===== src/rtl/kolum_pkg.sv =====
// rtl/kolum_pkg.sv - shared register-file constants and helpers for the write-back stage
package kolum_pkg;
    localparam int               REG_ADDR_W    = 4;
    localparam int               NUM_ARCH_REGS = 15;
    localparam logic [REG_ADDR_W-1:0] REG_PC   = 4'd15;

    function automatic logic is_pc(input logic [REG_ADDR_W-1:0] addr);
        return addr == REG_PC;
    endfunction
endpackage


===== src/rtl/wb_result_mux.sv =====
// rtl/wb_result_mux.sv - 2:1 write-back result select (loaded data vs ALU result)
module wb_result_mux #(
    parameter int Width = 32
) (
    input  logic             i_mem_read,
    input  logic [Width-1:0] i_alu_res,
    input  logic [Width-1:0] i_data_mem,
    output logic [Width-1:0] o_result
);
    assign o_result = i_mem_read ? i_data_mem : i_alu_res;
endmodule


===== src/rtl/wb_stage_regfile.sv =====
// rtl/wb_stage_regfile.sv - write-back commit, R0-R14 register file, PC-mapped R15, retire counter (WB_BYPASS_EN)
module wb_stage_regfile
    import kolum_pkg::*;
#(
    parameter int Width    = 32,
    parameter int CntWidth = 32
) (
    input  logic                  clk,
    input  logic                  rst,
    input  logic                  en,
    input  logic                  wb_enable_in,
    input  logic                  mem_read_in,
    input  logic [Width-1:0]      alu_res_in,
    input  logic [Width-1:0]      data_mem_in,
    input  logic [REG_ADDR_W-1:0] dest_in,
    input  logic [31:0]           pc_id_in,
    input  logic [REG_ADDR_W-1:0] src1,
    input  logic [REG_ADDR_W-1:0] src2,
    output logic [Width-1:0]      val1,
    output logic [Width-1:0]      val2,
    output logic [Width-1:0]      wb_value_out,
    output logic                  pc_write_err,
    output logic [CntWidth-1:0]   wb_count
);
    logic [Width-1:0]    r_regs [NUM_ARCH_REGS];
    logic [CntWidth-1:0] r_count;
    logic                r_pc_write_err;

    logic [Width-1:0]    w_wb_value;
    logic                w_wr_req;
    logic                w_commit;
    logic                w_pc_write;

    wb_result_mux #(.Width(Width)) u_result_mux (
        .i_mem_read (mem_read_in),
        .i_alu_res  (alu_res_in),
        .i_data_mem (data_mem_in),
        .o_result   (w_wb_value)
    );

    assign w_wr_req   = en && wb_enable_in;
    assign w_commit   = w_wr_req && !is_pc(dest_in);
    assign w_pc_write = w_wr_req && is_pc(dest_in);

    // Reset wins over a commit arriving in the same cycle.
    always_ff @(posedge clk) begin
        if (rst) begin
            for (int i = 0; i < NUM_ARCH_REGS; i++) begin
                r_regs[i] <= '0;
            end
            r_count        <= '0;
            r_pc_write_err <= 1'b0;
        end else begin
            if (w_commit) begin
                r_regs[dest_in] <= w_wb_value;
                r_count         <= r_count + CntWidth'(1);
            end
            r_pc_write_err <= w_pc_write;
        end
    end

    // R15 is the PC and never lives in the array.
    function automatic logic [Width-1:0] read_port(input logic [REG_ADDR_W-1:0] addr);
        if (is_pc(addr)) begin
            return Width'(pc_id_in);
        end
`ifdef WB_BYPASS_EN
        if (w_commit && (addr == dest_in)) begin
            return w_wb_value;
        end
`endif
        return r_regs[addr];
    endfunction

    assign val1         = read_port(src1);
    assign val2         = read_port(src2);
    assign wb_value_out = w_wb_value;
    assign pc_write_err = r_pc_write_err;
    assign wb_count     = r_count;
endmodule

===== config.mk =====
export PLATFORM = ihp-sg13g2
export DESIGN_NAME = wb_stage_regfile
export DESIGN_NICKNAME = d
export VERILOG_FILES = /design/src/rtl/kolum_pkg.sv /design/src/rtl/wb_result_mux.sv /design/src/rtl/wb_stage_regfile.sv
export SDC_FILE = /design/constraint.sdc
export NUM_CORES = 1
export LEC_CHECK = 0
export ABC_CLOCK_PERIOD_IN_PS = 1400
export BUFFER_PORTS_ARGS = -buffer_cell sg13g2_buf_2
export CAP_MARGIN = 30
export CORE_ASPECT_RATIO = 1.5
export CORE_MARGIN = 20
export CORE_UTILIZATION = 56
export DETAILED_ROUTE_END_ITERATION = 12
export GPL_ROUTABILITY_DRIVEN = 0
export PLACE_DENSITY = 0.85
export SLEW_MARGIN = 10
export SYNTH_ARGS = -nofsm -noshare
export SYNTH_HDL_FRONTEND = slang
export SYNTH_SLANG_ARGS = --single-unit

===== constraint.sdc =====
create_clock -name clk -period 1.4 [get_ports clk]
set_input_delay 0.14 -clock clk [delete_from_list [all_inputs] [get_ports clk]]
set_output_delay 0.14 -clock clk [all_outputs]
set_load 0.05 [all_outputs]

Word-level counts from Yosys, hierarchy flattened
Memory sizes are Yosys's and may differ from the RTL's.
Index checks and enable logic that the tools add are counted.

cells by class
  multiply operators = 0
  add/sub/neg operators = 1
  reductions and logical operators = 5
  bitwise logic cells = 0
  divide/modulo/power cells = 0
  magnitude comparators = 0
  equal/unequal tests = 3
  multiplexer cells = 15
  shift operators = 0

operators with widths
  cell                                            number
  2-to-1 mux 32 bit                               6
  adder 32 x 1 -> 32 bit (second input constant)  1
  OR reduction 32 bit                             1
  equality test 4 bit (second input constant)     3
  2-to-1 mux 1 bit                                8
  2-to-1 mux 4 bit                                1
  logical AND 1 bit                               3
  logical NOT 1 bit                               1

word-level totals
  register bits after elaboration = 33
  memories = 1
  ROM bits = 0
  output and inout bits = 129
  bits in writable memories = 480
  bits in latches = 0

memories
  name    depth  width  rd ports  clocked after Yosys merged registers in  write ports  line                    source
  r_regs  15     32     2         0                                        15           wb_stage_regfile.sv:25  logic [Width-1:0] r_regs [NUM_ARCH_REGS];

Depth between registers and ports, before layout
Gate-level depths: netlist of the first run.

  word-level depth = 8
  mapped depth = 10
  gate-level depth less buffers = 5

Cells and area by module
From an unflattened synthesis of the first run, not the netlist that was laid out.

second synthesis, totals
  cells, all modules = 3341
  area, all modules = 57015.1 µm²

by module, submodules not included
  module            cells an instance  area each (µm²)  seq. area each (µm²)  times used
  wb_stage_regfile  3305               56249.4          25131.3               1
  wb_result_mux     36                 765.7            0.0                   1

Least setup slack after synthesis of the first run
OpenSTA, ideal clock, no wires.

  path type = input-to-output
  start = input port src2[2]
  end = output port val2[0]
  data required time = 1.260 ns
  buffers on the path = 4
  data arrival time = 1.361 ns
  cell stages on the path = 7
  path slack = -0.101 ns
  cell sequence = buf_2 buf_2 buf_4 buf_4 mux4_1 o21ai_1 nand3_1

between the ends
  cells in the longest elaborated chain, start to end = 3

ends and longest elaborated chain
  element                                                       line                    source
  start, declared                                               wb_stage_regfile.sv:18  input logic [REG_ADDR_W-1:0] src2,
  branches (longest 2 deep; another with memory (15 x 32 bit))  --
  2-to-1 mux 32 bit *                                           wb_stage_regfile.sv:72  return r_regs[addr];
  end, declared                                                 wb_stage_regfile.sv:20  output logic [Width-1:0] val2,

Every way passes the cells marked *.

Worst setup path after layout of the first run
  start = input port src2[2]
  end = output port val2[31]

The elaborated chain is that of the path after synthesis.

==> results of run 1 <==
power by group:
| group | internal, mW | switching, mW |
|---|---|---|
| Sequential | 20.0 | 0.0659 |
| Combinational | 1.81 | 2.21 |
| Clock | 10.2 | 5.20 |
registers in the layout (all words and copies together) (netlist names):
signal and cells:
pc_write_err 1, wb_count 32, r_regs 480
cell usage in the layout (no fill, tap or decap), types with 82 or more instances in the layout:
cell type	instances
buf_16	117
nor2_1	96
o21ai_1	634
dfrbpq_1	346
tiehi	513
buf_2	307
nand2_1	82
dfrbpq_2	167
nand3b_1	484
buf_1	376
mux2_1	132
buf_8	134
buf_4	130
mux4_1	163
what timing repair did:
item / in CTS / in global routing
pin swaps: 39 / 84
setup buffers: 26 / 54
endpoints found under the setup margin: 72 / 73
resized for setup: 185 / 234
hold buffers: 0 / 0
cells in the mapped netlist:
library cell	count
buf_1	166
mux4_1	163
xor2_1	21
and4_1	5
or3_1	5
and3_1	2
nand4_1	20
dfrbpq_1	513
mux2_1	133
nand2b_1	24
nor3_2	4
buf_2	192
and2_1	18
nor4_2	1
a21oi_1	98
nand3_1	30
xnor2_1	6
or2_1	12
buf_4	16
nor2b_1	42
a21oi_2	2
nand2_1	87
buf_8	1
tiehi	1
o21ai_1	634
nand3b_1	484
nor2_1	117
a221oi_1	26
a22oi_1	38
inv_1	51
nor3_1	25
final timing paths:
check,end,cells past startpoint
worst max-delay path,val2[31],9
worst min-delay path,wb_count[0]$_SDFFE_PP0P_,4
worst max register to register,wb_count[9]$_SDFFE_PP0P_,8
worst min register to register,r_regs[10][9]$_SDFFCE_PN0P_,2
kinds of logic (layout without fill, tap and decap cells):
kind of cell	count (synthesis)	after routing	share of synthesized area, %
AO/OA/AOI/OAI	798	798	13.7
XOR/XNOR	27	27	0.718
buffers and inverters	426	1116	6.38
flip-flops	513	513	46.1
multiplexers	296	296	15.8
other	1	513	0.0133
AND/OR/NAND/NOR	876	876	17.3
tightest hold or removal path, cell delays in order:
cell and delay (ns):
buf_2 0.07, nand3_1 0.05, xor2_1 0.07, nor2_1 0.03
layout make-up:
class,count,area [µm²],area share [%]
multi-input cells,1997,26400,36.8
flip-flops and latches,513,25400,35.5
repair buffers,966,11400,15.9
clock buffers,98,4450,6.20
tie cells,513,3720,5.19
inverters,51,279,0.390
clock inverters,1,5.44,0.00759
per-stage QoR:
stage / utilization (%) / power, mW
6_report: 74.6 / 39.5
4_1_cts: 73.1 / 38.7
2_1_floorplan: - / 22.4
5_1_grt: 74.6 / 39.9
3_3_place_gp: 67.3 / 23.6
3_5_place_dp: 67.3 / 23.6
metal layers:
layer,vias to the layer above,wire length [µm]
Metal5,-,1770
Metal4,212,38500
Metal3,4152,71600
Metal2,15471,78400
Metal1,13191,-
==> flow_metrics.py, run 1 <==
metrics = {
    "clock_tree": {
        "worstSkewPairLatency_ns": 0.33,
        "clk_path_buf_depth": 3,
        "clkTransAtPathRegs_ns": 0.03,
        "cts_tree": "done",
        "cts-root-buf": "buf_16",
        "numCtsBuffers": 82,
        "cts_sinks": 513,
        "htree_num_levels": 4,
    },
    "drt": {
        "routed_wl_um": 190000,
        "vias_per_cell": 7.98,
        "via_count": 33026,
        "remaining_drc_errors": 0,
        "drt_first_iter_violations": 4352,
        "drtAntennaViolNets": 0,
        "wl_per_cell_um": 46.0,
        "drtPass1Iterations": 5,
    },
    "setup_path": {
        "critPathMaxStageDelay_ns": 0.25,
        "end_kind": "output port",
        "arrival_ns": 1.45,
        "crit_type": "in2out",
        "crit_start": "src2[2]",
        "critPathBufInv": 6,
        "path_max_fanout": 8,
        "crit_chain": "buf_4 > buf_16 > buf_1 > nand4_1 > buf_2 > o21ai_1 > o21ai_1 > buf_2 > buf_8",
        "crit_family": "buffers and inverters",
        "critPathSlowestCell": "nand4_1",
        "rrSetupSlack_ns": 0.09,
        "rr_startpoint": "wb_count[0]$_SDFFE_PP0P_",
        "crit_path_start_kind": "input pin",
        "required_ns": 1.26,
    },
    "final_layout": {
        "n_fill_cell": 3271,
        "area_growth_pct": 31.4,
        "drive_gt1_share_pct": 23.0,
        "antennaDiodeCount": 0,
        "final_area_um2": 71700,
        "final_nets": 4237,
        "layout.cells.non_filler": 4139,
    },
    "sta": {
        "hold_slack_ns": 0.0728,
        "worst_clock_skew_ns": 0.00375,
        "timing.final.crit_period_ns": 1.59,
        "setup_viol": 34,
        "fin_setup_tns_ns": -2.02,
        "fmax_mhz": 629,
        "finalCritPeriodShare_pct": 113,
        "relSlewSlack_pct": 81.2,
        "worst_slack_ns": -0.189,
        "worst_pin_slew_ns": 0.472,
        "drv_slew": 0,
        "finalHoldViolations": 0,
        "rsz0062_at_grt": "true",
        "drv_fanout": 1,
    },
    "synthesis": {
        "yosysSeqAreaShare_pct": 46.1,
        "syn_area_um2": 54600,
        "yosysTopAreaCell": "dfrbpq_1",
        "synth_cell_type_count": 31,
        "ys_warn_count": 2,
        "synth_cells": 2937,
        "syn_avg_cell_area_um2": 18.6,
        "ys_top_cells_by_area": "dfrbpq_1 46%, mux4_1 11%, nand3b_1 11%, o21ai_1 11%, mux2_1 4.4%",
        "ys_seq_elements": 513,
        "yosys.area.top_type_share_pct": 46.1,
    },
    "global_routing": {
        "gr-total-overflow": 0,
        "antenna_found_initial": 0,
        "use_metal3_pct": 23.9,
        "metal4_usage_pct": 4.97,
        "grt_pass1_wl_um": 245000,
        "grt_pass1_vias": 29269,
        "use_metal2_pct": 42.7,
        "grt.total_usage_pct": 17.4,
        "top_usage_layer": "Metal2",
        "grt_max_degree": 17,
    },
    "die": {
        "start_util_pct": 56.7,
        "dieWidth_um": 295,
        "rows": 100,
        "tap_cells": 0,
        "die_area_um2": 125000,
        "die_h_um": 422,
        "io_pins": 242,
        "core_area_um2": 96200,
    },
    "status": {
        "status": "finished, violations left",
        "violations": "fanout limit, setup timing",
    },
    "placement": {
        "io_buffers": 241,
        "dp_hpwl_um": 111000,
        "dp_cells": 3962,
        "dpl-instance-area_um2": 64700,
        "dp_slack_ns": -0.217,
    },
    "power_and_ir_drop": {
        "vdd_drop_max_mv": 27.5,
        "power_density_nw_per_um2": 550,
        "p_leak_nw": 2240,
    },
    "min_path": {
        "hold_path.class": "in2reg",
        "min-delay-start": "en",
    },
    "run": {
        "cap_violations": 0,
    },
}
Note: power is estimated with default switching activity, not from simulation.
==> inputs of run 2 (changes only) <==
- GPL_TIMING_DRIVEN: default -> 0
==> run 2 against run 1 <==
Effect of this change: the flow finishes with violations (DRC, fanout limit, setup timing); flip-flop and latch count unchanged; combinational power increased by 38%; via count rose by 24%; die area unchanged; total power rose by 4.9%; register-to-register slack lost 0.06 ns; maximum frequency shrank 16%; cell area grew 7.4%; cell count rose by 3.2%; critical path depth up 2; critical endpoint is now val2[3].
==> flow_metrics.py, run 2 (synthesized netlist as in run 1, its figures left out) <==
metrics = {
    "final_layout": {
        "layout_commonest_cell": "o21ai_1",
        "final_area_um2": 77000,
        "largest_reg_flops": 480,
        "layout.cells.non_filler": 4271,
        "antennaDiodeCount": 0,
        "drive_gt1_share_pct": 27.6,
        "final_nets": 4369,
        "area_growth_pct": 41.1,
        "most-common-layout-cells": "634 x o21ai_1, 513 x tiehi, 484 x nand3b_1",
        "largest_register": "r_regs",
    },
    "global_routing": {
        "grt_max_degree": 17,
        "gr-total-overflow": 0,
        "antenna_found_initial": 0,
        "grt_pass1_wl_um": 330000,
        "grt_pass1_vias": 33032,
        "grt.total_usage_pct": 25.1,
    },
    "die": {
        "die_h_um": 422,
        "rows": 100,
        "tap_cells": 0,
        "io_pins": 242,
        "start_util_pct": 56.7,
        "die_area_um2": 125000,
        "dieWidth_um": 295,
        "core_area_um2": 96200,
    },
    "clock_tree": {
        "clkTransAtPathRegs_ns": 0.03,
        "cts-root-buf": "buf_16",
        "htree_num_levels": 4,
        "cts_sinks": 513,
        "cts_tree": "done",
        "numCtsBuffers": 82,
        "worstSkewPairLatency_ns": 0.37,
        "clk_path_buf_depth": 3,
        "cts_hold_buf": 0,
    },
    "setup_path": {
        "crit_chain": "buf_16 > buf_8 > buf_16 > buf_4 > buf_8 > mux2_1 > nor2_1 > nor2_2 > o21ai_1 > nand3_1 > buf_8",
        "critPathSlowestCell": "nand3_1",
        "critPathMaxStageDelay_ns": 0.31,
        "end_kind": "output port",
        "crit_type": "in2out",
        "path_max_fanout": 8,
        "cp_common_cell": "buf_8",
        "rr_startpoint": "wb_count[0]$_SDFFE_PP0P_",
        "arrival_ns": 1.76,
        "rrSetupSlack_ns": 0.03,
        "required_ns": 1.26,
        "crit_path_start_kind": "input pin",
        "reg2regPathDepth": 8,
        "r2r-end": "wb_count[23]$_SDFFE_PP0P_",
    },
    "min_path": {
        "hold_end": "wb_count[0]$_SDFFE_PP0P_",
        "hold_path.class": "in2reg",
        "min-delay-start": "en",
        "whs_path_depth": 4,
    },
    "status": {
        "status": "finished, violations left",
        "violations": "DRC, fanout limit, setup timing",
    },
    "sta": {
        "finalHoldViolations": 0,
        "timing.final.crit_period_ns": 1.90,
        "finalCritPeriodShare_pct": 136,
        "drv_fanout": 1,
        "worst_clock_skew_ns": 0.0278,
        "rsz0062_at_grt": "true",
        "drv_slew": 0,
        "worst_slack_ns": -0.498,
        "setup_viol": 221,
        "relSlewSlack_pct": 82.2,
        "worst_pin_slew_ns": 0.446,
        "fmax_mhz": 527,
    },
    "drt": {
        "drt-metal2-wl_um": 93700,
        "drtAntennaViolNets": 0,
        "drtPass1Iterations": 13,
        "metal4_length_um": 87400,
        "wl_per_cell_um": 66.4,
        "routed_wl_um": 283000,
        "dr_wl_metal3_um": 89500,
        "drt_first_iter_violations": 9391,
        "via_count": 40897,
        "vias_per_cell": 9.58,
        "remaining_drc_errors": 15,
    },
    "power_and_ir_drop": {
        "power_mw": 41.4,
        "power_density_nw_per_um2": 538,
        "vdd_drop_max_mv": 27.9,
        "p_leak_nw": 2110,
    },
    "placement": {
        "dpl-instance-area_um2": 62700,
        "dp_hpwl_um": 157000,
        "dp_cells": 3991,
        "io_buffers": 231,
    },
    "run": {
        "cap_violations": 0,
    },
}
## run 2: cell type report
cell class / count / area [µm²]
Sequential cell: 513 / 25400
Multi-Input combinational cell: 1997 / 26600
Clock inverter: 1 / 5.44
Clock buffer: 98 / 4450
Timing Repair Buffer: 734 / 11300
Tie cell: 513 / 3720
Inverter: 51 / 307
Buffer: 364 / 5250
Fill cell: 2660 / 19200
## run 2: metrics by stage
| step | utilization (%) | setup slack, ns | hold WS [ns] | TNS (ns) |
|---|---|---|---|---|
| 6_report | 80.0 | -0.498 | 0.0630 | -24.65 |
| 5_1_grt | 80.0 | -0.442 | 0.0545 | -17.15 |
| 4_1_cts | 77.1 | -0.199 | 0.0443 | -4.11 |
| 3_5_place_dp | 65.2 | -1.50 | 0.301 | -282.07 |
| 3_3_place_gp | 62.8 | -0.689 | 0.293 | -31.47 |
| 2_1_floorplan | - | -0.0415 | 0.281 | -0.539 |
## run 2: per-layer routing
metal	GRT usage (%)	up-vias	share of wire [%]
Metal2	52.6	18547	33
Metal1	-	13471	-
Metal3	30.2	6581	32
Metal5	0.0808	-	4.5
Metal4	21.5	2298	31
## run 2: worst max-delay path by stage
stage	start	endpoint	slack, ns	cells after the start
after floorplan	src1[2]	val1[10]	-0.04	6
after global placement	src1[0]	val1[11]	-0.69	8
after detailed placement	src1[0]	val1[29]	-1.50	12
after CTS	r_regs[13][10]$_SDFFCE_PN0P_	val2[10]	-0.20	6
after global routing	src2[2]	val2[3]	-0.44	11
final	src2[2]	val2[3]	-0.50	11
## run 2: worst max-delay path: cells and delay by family
family                 cells  cell delay, ns
AOI/OAI and AO/OA          1            0.16
buffers and inverters      6            0.64
muxes                      1            0.17
and+or+nand+nor            3            0.60
## run 2: where the power goes
group          switching, mW  internal (mW)  total, mW
logic                   3.09           2.47       5.56
registers             0.0832           20.0       20.1
clock network           5.59           10.2       15.7
total                   8.76           32.6       41.4
## run 2: timing repair
action / 4_1_cts / 5_1_grt
pin swaps: 129 / 137
gates cloned: 0 / 0
hold endpoints to repair: 0 / 0
setup buffers: 97 / 99
gates resized for setup: 959 / 378
endpoints found under the setup margin: 450 / 406
==> inputs of run 3 (changes only) <==
- ABC_CLOCK_PERIOD_IN_PS: 1400 -> 2300
- clock period: 1.4 -> 2.3 ns (I/O delays scaled with it)
==> run 3 against run 2 <==
Effect of this change: the flow finishes with violations (fanout limit, setup timing); combinational power decreased by 59%; flip-flop and latch count unchanged; worst setup slack improved by 0.42 ns; core utilization fell by 9.9 points; critical path depth fell by 1; register-to-register slack better by 0.82 ns; sequential power is 39% lower; clock power down 41%; count of clock-buffer cells in the layout unchanged; critical endpoint is now val1[11].
==> flow_metrics.py, run 3 (synthesized netlist as in run 1, its figures left out) <==
metrics = {
    "status": {
        "status": "finished, violations left",
        "violations": "fanout limit, setup timing",
    },
    "placement": {
        "dp_cells": 3994,
        "dp_hpwl_um": 158000,
        "dpl-instance-area_um2": 62600,
        "io_buffers": 231,
    },
    "global_routing": {
        "grt_max_degree": 17,
        "gr-total-overflow": 0,
        "grt.total_usage_pct": 20.0,
        "antenna_found_initial": 0,
        "grt_pass1_wl_um": 265000,
        "grt_pass1_vias": 28617,
    },
    "sta": {
        "timing.final.crit_period_ns": 2.38,
        "relSlewSlack_pct": 79.4,
        "drv_slew": 0,
        "rsz0062_at_grt": "true",
        "worst_slack_ns": -0.0823,
        "finalCritPeriodShare_pct": 104,
        "worst_pin_slew_ns": 0.516,
        "fmax_mhz": 420,
        "drv_fanout": 1,
        "finalHoldViolations": 0,
        "setup_viol": 10,
        "worst_clock_skew_ns": 0.00704,
    },
    "die": {
        "io_pins": 242,
        "tap_cells": 0,
        "die_h_um": 422,
        "dieWidth_um": 295,
        "rows": 100,
        "die_area_um2": 125000,
        "core_area_um2": 96200,
        "start_util_pct": 56.7,
    },
    "final_layout": {
        "drive_gt1_share_pct": 15.2,
        "layout_commonest_cell": "o21ai_1",
        "n_fill_cell": 4128,
        "layout.cells.non_filler": 4093,
        "largest_reg_flops": 480,
        "largest_register": "r_regs",
        "most-common-layout-cells": "634 x o21ai_1, 513 x dfrbpq_1, 513 x tiehi",
        "regArea_um2": 25100,
        "area_growth_pct": 23.6,
        "multi_input_area_um2": 25900,
        "final_nets": 4191,
        "antennaDiodeCount": 0,
        "final_area_um2": 67500,
    },
    "drt": {
        "routed_wl_um": 197000,
        "drtAntennaViolNets": 0,
        "remaining_drc_errors": 0,
        "drtPass1Iterations": 6,
        "dr_wl_metal3_um": 69100,
        "metal4_length_um": 49000,
        "via_count": 31436,
        "drt_first_iter_violations": 4469,
        "vias_per_cell": 7.68,
        "wl_per_cell_um": 48.0,
        "drt-metal2-wl_um": 76400,
    },
    "power_and_ir_drop": {
        "power_density_nw_per_um2": 352,
        "p_switching_mw": 4.51,
        "p_leak_nw": 2280,
        "pwr-share-comb_pct": 9.7,
        "seq_power_share_pct": 51.4,
        "vdd_drop_max_mv": 7.92,
        "p_int_mw": 19.2,
        "pwr-share-clk_pct": 38.9,
        "switching_share_pct": 19.0,
    },
    "setup_path": {
        "arrival_ns": 2.15,
        "required_ns": 2.07,
        "end_kind": "output port",
        "crit_type": "in2out",
        "path_max_fanout": 8,
        "crit_path_start_kind": "input pin",
    },
    "clock_tree": {
        "cts_sinks": 513,
        "clk_path_buf_depth": 3,
        "htree_num_levels": 4,
        "cts_hold_buf": 0,
        "cts-root-buf": "buf_16",
        "numCtsBuffers": 82,
        "clkTransAtPathRegs_ns": 0.02,
        "cts_tree": "done",
        "worstSkewPairLatency_ns": 0.33,
    },
    "run": {
        "cap_violations": 0,
    },
    "min_path": {
        "hold_path.class": "in2reg",
    },
}
run 3: cell type report:
class / count / share of cell area [%]
Clock inverter: 1 / 0.00807
Multi-Input combinational cell: 1997 / 38.5
Timing Repair Buffer: 545 / 6.94
Sequential cell: 513 / 37.3
Clock buffer: 98 / 6.59
Tie cell: 513 / 5.52
Inverter: 51 / 0.422
Buffer: 375 / 4.79
run 3: critical path: stages:
cell	delay, ns
buf_2	0.10
buf_1	0.23
buf_1	0.27
buf_2	0.26
buf_1	0.25
buf_2	0.23
nand2b_1	0.11
o21ai_1	0.07
a22oi_1	0.20
buf_2	0.20
run 3: layer usage:
layer / vias to the layer above / share of wire, % / track usage (%)
Metal3: 3521 / 35 / 24.8
Metal4: 400 / 25 / 13.4
Metal2: 14407 / 39 / 44.7
Metal5: - / 1.0 / 0.259
Metal1: 13108 / - / -
run 3: metrics by stage:
stage               hold slack (ns)  utilization, %   TNS, ns  power [mW]  setup WS, ns
floorplan                     0.281               -         0        13.6         0.619
global placement              0.294            62.8         0        14.2        0.0293
detailed placement            0.301            65.1    -24.42        14.4        -0.715
CTS                           0.130            70.0         0        23.5       0.00117
global route                  0.134            70.1  -0.00156        23.9      -0.00156
finish                        0.171            70.1    -0.250        23.7       -0.0823
run 3: repair_timing:
action | in CTS | in global routing
pin swaps | 2 | 11
setup buffers | 0 | 0
gates resized for setup | 80 | 36
setup endpoints to repair | 63 | 46
run 3: path summary, 6_finish.rpt:
check | cells after the start | endpoint | startpoint | slack (ns)
worst max-delay path | 10 | val1[11] | src1[1] | -0.08
worst min-delay path | 4 | wb_count[0]$_SDFFE_PP0P_ | en | 0.17
worst max register to register | 7 | wb_count[25]$_SDFFE_PP0P_ | wb_count[8]$_SDFFE_PP0P_ | 0.85
worst min register to register | 2 | r_regs[6][20]$_SDFFCE_PN0P_ | r_regs[6][20]$_SDFFCE_PN0P_ | 0.31
run 3: power groups by stage:
stage                     Clock, mW  Sequential (mW)  Combinational, mW
after global placement            0             12.3               1.93
after detailed placement          0             12.3               2.13
final                          9.23             12.2               2.30
after global routing           9.40             12.2               2.33
after floorplan                   0             12.3               1.33
after CTS                      9.09             12.2               2.17
